`src/rtl/tamagotchi_action_arbiter.sv`:
```
// Tamagotchi action arbiter: latches decay ticks and user request edges as
// sticky pending flags, grants one action at a time (decay first, user
// requests round-robin), then waits for the pet-state datapath to report
// completion (or times out) and cools down before the next grant.
module tamagotchi_action_arbiter #(
  parameter int TICK_DIV = 50000000,
  parameter int TEST_DIV = 500,
  parameter int TIMEOUT  = 1024,
  parameter int COOL_CYC = 4
) (
  input  logic       Clk,
  input  logic       Rst,
  input  logic       testBut,
  input  logic       feeding,
  input  logic       healing,
  input  logic       playing,
  input  logic       sleeping,
  input  logic       done,
  output logic       act_valid,
  output logic [2:0] act_code,
  output logic       busy,
  output logic [4:0] pending,
  output logic       timeout,
  output logic       tick_lost
);

  localparam int WW = $clog2(TIMEOUT) + 1;
  localparam int CW = $clog2(COOL_CYC) + 1;

  typedef enum logic [1:0] {IDLE, ISSUE, WAIT_DONE, COOLDOWN} state_t;

  state_t        state, state_nxt;

  // request/testBut sampling: p0 is the registered input, p1 its history
  logic [3:0]    req_p0, req_p1;
  logic [3:0]    armed;
  logic          primed;
  logic          tb_p0, tb_p1;

  logic [31:0]   tick_cnt;
  logic [31:0]   tick_div;
  logic          tb_chg;
  logic          tick;

  logic [WW-1:0] wait_cnt;
  logic [CW-1:0] cool_cnt;
  logic          wait_last, cool_last;

  logic [1:0]    rr_ptr;
  logic [3:0]    rise;

  logic          grant;
  logic          abort;
  logic [4:0]    clr_mask;
  logic [2:0]    win_code;
  logic [1:0]    win_idx;
  logic          win_user;

  // Register the raw level inputs and keep one cycle of history for edge
  // detection. A request only becomes armed after it has been seen low once
  // since reset, so a level held through reset cannot fake a rising edge.
  always_ff @(posedge Clk) begin
    if (!Rst) begin
      req_p0 <= '0;
      req_p1 <= '0;
      armed  <= '0;
      primed <= 1'b0;
      tb_p0  <= 1'b0;
      tb_p1  <= 1'b0;
    end else begin
      req_p0 <= {sleeping, playing, healing, feeding};
      req_p1 <= req_p0;
      primed <= 1'b1;
      if (primed) armed <= armed | ~req_p0;
      tb_p0  <= testBut;
      tb_p1  <= tb_p0;
    end
  end

  assign rise     = req_p0 & ~req_p1 & armed;
  assign tick_div = tb_p0 ? 32'(TEST_DIV) : 32'(TICK_DIV);
  assign tb_chg   = tb_p0 ^ tb_p1;
  assign tick     = !tb_chg && (tick_cnt == tick_div - 32'd1);

  // Decay tick divider; a mode change restarts the period from zero.
  always_ff @(posedge Clk) begin
    if (!Rst) begin
      tick_cnt <= '0;
    end else if (tb_chg || tick) begin
      tick_cnt <= '0;
    end else begin
      tick_cnt <= tick_cnt + 32'd1;
    end
  end

  assign wait_last = (wait_cnt == WW'(TIMEOUT - 1));
  assign cool_last = (cool_cnt == CW'(COOL_CYC - 1));

  // Winner selection: decay beats everything, user requests rotate starting
  // just after the last granted user action.
  always_comb begin
    logic [1:0] idx;
    logic       found;
    idx      = '0;
    found    = 1'b0;
    win_idx  = rr_ptr;
    win_user = 1'b0;
    win_code = 3'd0;
    if (pending[0]) begin
      win_code = 3'd1;
    end else begin
      for (int k = 1; k <= 4; k++) begin
        idx = rr_ptr + 2'(k);
        if (!found && pending[{1'b0, idx} + 3'd1]) begin
          found    = 1'b1;
          win_idx  = idx;
          win_user = 1'b1;
          win_code = {1'b0, idx} + 3'd2;
        end
      end
    end
  end

  // FSM state register.
  always_ff @(posedge Clk) begin
    if (!Rst) state <= IDLE;
    else      state <= state_nxt;
  end

  // FSM next-state and per-cycle control decisions.
  always_comb begin
    state_nxt = state;
    grant     = 1'b0;
    abort     = 1'b0;
    clr_mask  = '0;
    case (state)
      IDLE: begin
        if (|pending) begin
          grant     = 1'b1;
          state_nxt = ISSUE;
          if (win_user) clr_mask[{1'b0, win_idx} + 3'd1] = 1'b1;
          else          clr_mask[0] = 1'b1;
        end
      end
      ISSUE: state_nxt = WAIT_DONE;
      WAIT_DONE: begin
        if (done) begin
          state_nxt = COOLDOWN;
        end else if (wait_last) begin
          abort     = 1'b1;
          state_nxt = COOLDOWN;
        end
      end
      COOLDOWN: begin
        if (cool_last) state_nxt = IDLE;
      end
      default: state_nxt = IDLE;
    endcase
  end

  assign busy = (state != IDLE);

  // Registered outputs, sticky pending flags, counters and round-robin pointer.
  always_ff @(posedge Clk) begin
    if (!Rst) begin
      act_valid <= 1'b0;
      act_code  <= 3'd0;
      pending   <= '0;
      timeout   <= 1'b0;
      tick_lost <= 1'b0;
      wait_cnt  <= '0;
      cool_cnt  <= '0;
      rr_ptr    <= 2'd3;
    end else begin
      act_valid <= grant;
      timeout   <= abort;
      tick_lost <= tick & pending[0] & ~clr_mask[0];
      pending   <= (pending & ~clr_mask) | {rise, tick};
      if (grant) begin
        act_code <= win_code;
        if (win_user) rr_ptr <= win_idx;
      end else if (state == COOLDOWN && cool_last) begin
        act_code <= 3'd0;
      end
      if (state == WAIT_DONE) wait_cnt <= wait_cnt + WW'(1);
      else                    wait_cnt <= '0;
      if (state == COOLDOWN)  cool_cnt <= cool_cnt + CW'(1);
      else                    cool_cnt <= '0;
    end
  end

endmodule
```
`config.mk`:
```
export PLATFORM = asap7
export DESIGN_NAME = tamagotchi_action_arbiter
export DESIGN_NICKNAME = d
export VERILOG_FILES = /design/src/rtl/tamagotchi_action_arbiter.sv
export SDC_FILE = /design/constraint.sdc
export NUM_CORES = 1
export LEC_CHECK = 0
export BUFFER_PORTS_ARGS = -buffer_cell BUFx3_ASAP7_75t_R
export CAP_MARGIN = 20
export CORE_UTILIZATION = 59
export CORNER = TC
export CTS_BUF_LIST = BUFx8_ASAP7_75t_R BUFx16f_ASAP7_75t_R
export CTS_CLUSTER_SIZE = 24
export DETAILED_ROUTE_END_ITERATION = 6
export MAX_ROUTING_LAYER = M5
export PLACE_DENSITY = 0.79
export RECOVER_POWER = 100
export SLEW_MARGIN = 30
export SYNTH_ARGS = -nofsm -noshare
export SYNTH_HDL_FRONTEND = slang
export SYNTH_SLANG_ARGS = --single-unit
```
`constraint.sdc`:
```
# times in ps, capacitances in fF
create_clock -name Clk -period 470 [get_ports Clk]
set_clock_uncertainty 5 [all_clocks]
set_input_delay 70.5 -clock Clk [delete_from_list [all_inputs] [get_ports Clk]]
set_output_delay 70.5 -clock Clk [all_outputs]
set_load 5 [all_outputs]
```
==> reports/qor.txt <==
Outcome: finished clean
Critical path buffers and inverters: 0
Compound-Gate Fraction of Synth Area: 0.1233
Vias per cell: 6.746
Minimum clock period: 399.6 ps
FFs w/ async S/R, synth: 0
Clock power share: 0.372
Levels on crit path: 6
Leakage: 47.88 nW
CP endpoint kind: register
Worst Path Class, Setup: reg2reg
Die X: 11.01 um
Final hold slack: 29.74 ps
Area Growth Syn to Fin: 9.925%
Placed insts: 430
CTS max path bufs: 2
Critical Path Fanout Max: 10
Period Utilization, post-route: 0.8502
Combinational power share: 0.124
Clock-pin slew on the worst setup and hold paths: 16 ps
Main combinational cell family by area after synthesis: simple AND/OR/NAND/NOR gates
Worst hold-check path type: in2reg
NetSw: 0.1039 mW
Largest stage delay on the critical path: 80 ps
Register share of total power: 0.504
Total number of vias: 3002
Synthesized area: 47.90 um2
Clock Latency Late Sink: 53 ps
Largest net degree at the start of global routing: 35
CORE AREA: 79.87 um2
N_diodes: 0
Synthesized Nets: 365
WHS Path Cells: 2
First-pass GRT wire length: 1194 um
H-tree depth: 3
Grt total ovfl: 0
Number of library cell types mapped by synthesis: 31
Switching Share: 0.2488
Synth Area per Inst: 0.1342 um2
Worst setup SP type: register
Routed wire length: 691 um
Clk sinks: 76
Area share of xor/xnor cells in the synthesized design: 0.03379
Number of global-route vias before repair: 2860
Buffers added on ports: 19
Max-cap viol count: 0
CP cell instances: OR5x1 -> OR5x1 -> OR3x1 -> OR5x1 -> XOR2x2 -> AND2x4
DRT iter0 DRCs: 88
Row count: 33
CTS resizes: 0
Max Transition Viols Final: 0
FF+latch count, synth: 76
Num ports: 20
Worst-Margin Slew: 114.5 ps
DP Wirelength: 497.8 um
Post-CTS Setup Bufs: 0
Pwr Total: 0.4177 mW
Mapped Cells: 357
Final Hold Viols: 0
Worst vdd ir: 2.691 mV
Layout Nets: 383
CTS tree: done
Routed length per placed instance: 1.553 um
Crit-path most repeated cell: OR5x1
Critical path arrival: 436 ps
Global Route Usage Sum: 0.09557
Crit-path slowest cell: OR5x1
Top FF cell, synth: DFFHQNx1
Final ANT Viol Nets: 0
Sequential area share after synthesis: 0.4627
DR pass1 iterations: 4
Commonest cells post-synth: 76 x DFFHQNx1, 36 x INVx1, 35 x AND3x1, 34 x AND2x2, 27 x NAND2x1
Internal power: 0.3137 mW
Core Util, Final: 0.6592
Full die area: 121.2 um2
Dominant cell type by area after synthesis: DFFHQNx1
Post-synthesis simple-gate area fraction: 0.3236
Yosys warnings: 1
Fill cell count: 416
Die Y: 11.01 um
F_max: 2.502 GHz
Post-route insts no fill: 445
Final setup violating endpoints: 0
Total CTS buffers: 9
Share of cells above drive strength 1: 0.2691
Count leader, synth: DFFHQNx1
Ranking of synthesized cells by area: DFFHQNx1 46%, AND3x1 6.4%, AND2x2 6.2%
Hold Buf Count CTS: 0
TNS Setup: 0 ps
Initial Util: 0.5997
Root buf cell: BUFx8
CP top delay family: simple AND/OR/NAND/NOR gates
Post-synthesis adder-cell area fraction: 0
RSZ-0062 raised after global routing: no
Rel. slew slack: 0.6420
Pwr dens: 7935 mW/mm2
Crit path required time: 506 ps
DRC Markers: 0
Post-synth top area share: 0.4627
R2R cell count: 6
Global placer's final weighted congestion: 0.5402
-- metrics by stage --
step | instance area, um2 | setup slack, ps
2_1_floorplan | 47.90 | 99.01
3_3_place_gp | 50.53 | 72.43
3_5_place_dp | 50.53 | 68.16
4_1_cts | 52.85 | 70.65
5_1_grt | 52.65 | 60.84
6_report | 52.65 | 70.39
-- final cells by class --
| class | count | area, um2 | share of cell area |
|---|---|---|---|
| clock inverter | 4 | 0.2479 | 0.004708 |
| sequential | 76 | 22.16 | 0.4209 |
| timing repair buffer | 20 | 1.545 | 0.02935 |
| clock buffer | 11 | 2.070 | 0.03932 |
| inverter | 37 | 1.677 | 0.03185 |
| multi-input combinational | 231 | 23.02 | 0.4373 |
| tap | 66 | 1.925 | 0.03655 |
-- layout by cell type (no fill, tap or decap), types with 2 or more instances in the layout --
master	netlist	routed
XOR2x2	8	8
AND3x1	35	35
NAND2x1	27	27
OA211x2	7	7
NOR2x1	14	14
AND4x1	10	10
OA21x2	5	5
BUFx2	11	14
DFFHQNx1	76	76
OR3x1	18	18
OAI21x1	16	16
INVx1	36	36
AO21x1	10	10
OR5x1	6	6
INVx2	0	3
BUFx3	1	6
AO221x1	2	2
OR4x1	8	8
AND5x1	5	5
OR2x2	10	10
BUFx8	0	10
AND2x2	34	34
AO32x1	7	7
AOI22x1	2	2
-- path summary, 6_finish.rpt --
kind / start / to / slack [ps]
worst min register to register: req_p1[0]$_SDFF_PN0_ / pending[1]$_SDFF_PN0_ / 51
worst max-delay path: tick_cnt[3]$_SDFF_PP0_ / tick_cnt[31]$_SDFF_PP0_ / 70
worst min-delay path: sleeping / req_p0[3]$_SDFF_PN0_ / 30
worst max register to register: tick_cnt[3]$_SDFF_PP0_ / tick_cnt[31]$_SDFF_PP0_ / 70
-- power by group through the flow --
stage	Clock (mW)	Sequential (mW)	Combinational (mW)
2_1_floorplan	0	0.215	0.0457
3_3_place_gp	0	0.216	0.0526
3_5_place_dp	0	0.217	0.0529
4_1_cts	0.157	0.210	0.0531
5_1_grt	0.163	0.211	0.0546
6_report	0.156	0.210	0.0517
-- sequential cells by signal, summed over array words and instances (netlist names) --
name / flops
act_code: 3
armed: 4
req_p0: 4
primed: 1
tb_p0: 1
timeout: 1
cool_cnt: 3
rr_ptr: 2
req_p1: 4
tick_lost: 1
tick_cnt: 32
act_valid: 1
state: 2
pending: 5
tb_p1: 1
wait_cnt: 11
-- metal layers --
metal  routed length [um]  GRT usage
M2                    298     0.1697
M3                    330     0.1409
M4                     42    0.02479
M5                     18    0.02335
M6                      0          -
M7                      0          -
-- logic make-up (layout without fill, tap and decap cells) --
logic type	Yosys count	in the layout
and+or+nand+nor	169	169
DFF	76	76
AOI/OAI and AO/OA	52	52
buffers and inverters	50	72
xor gates and xnor gates	10	10
Note: power is estimated with default switching activity, not from simulation.
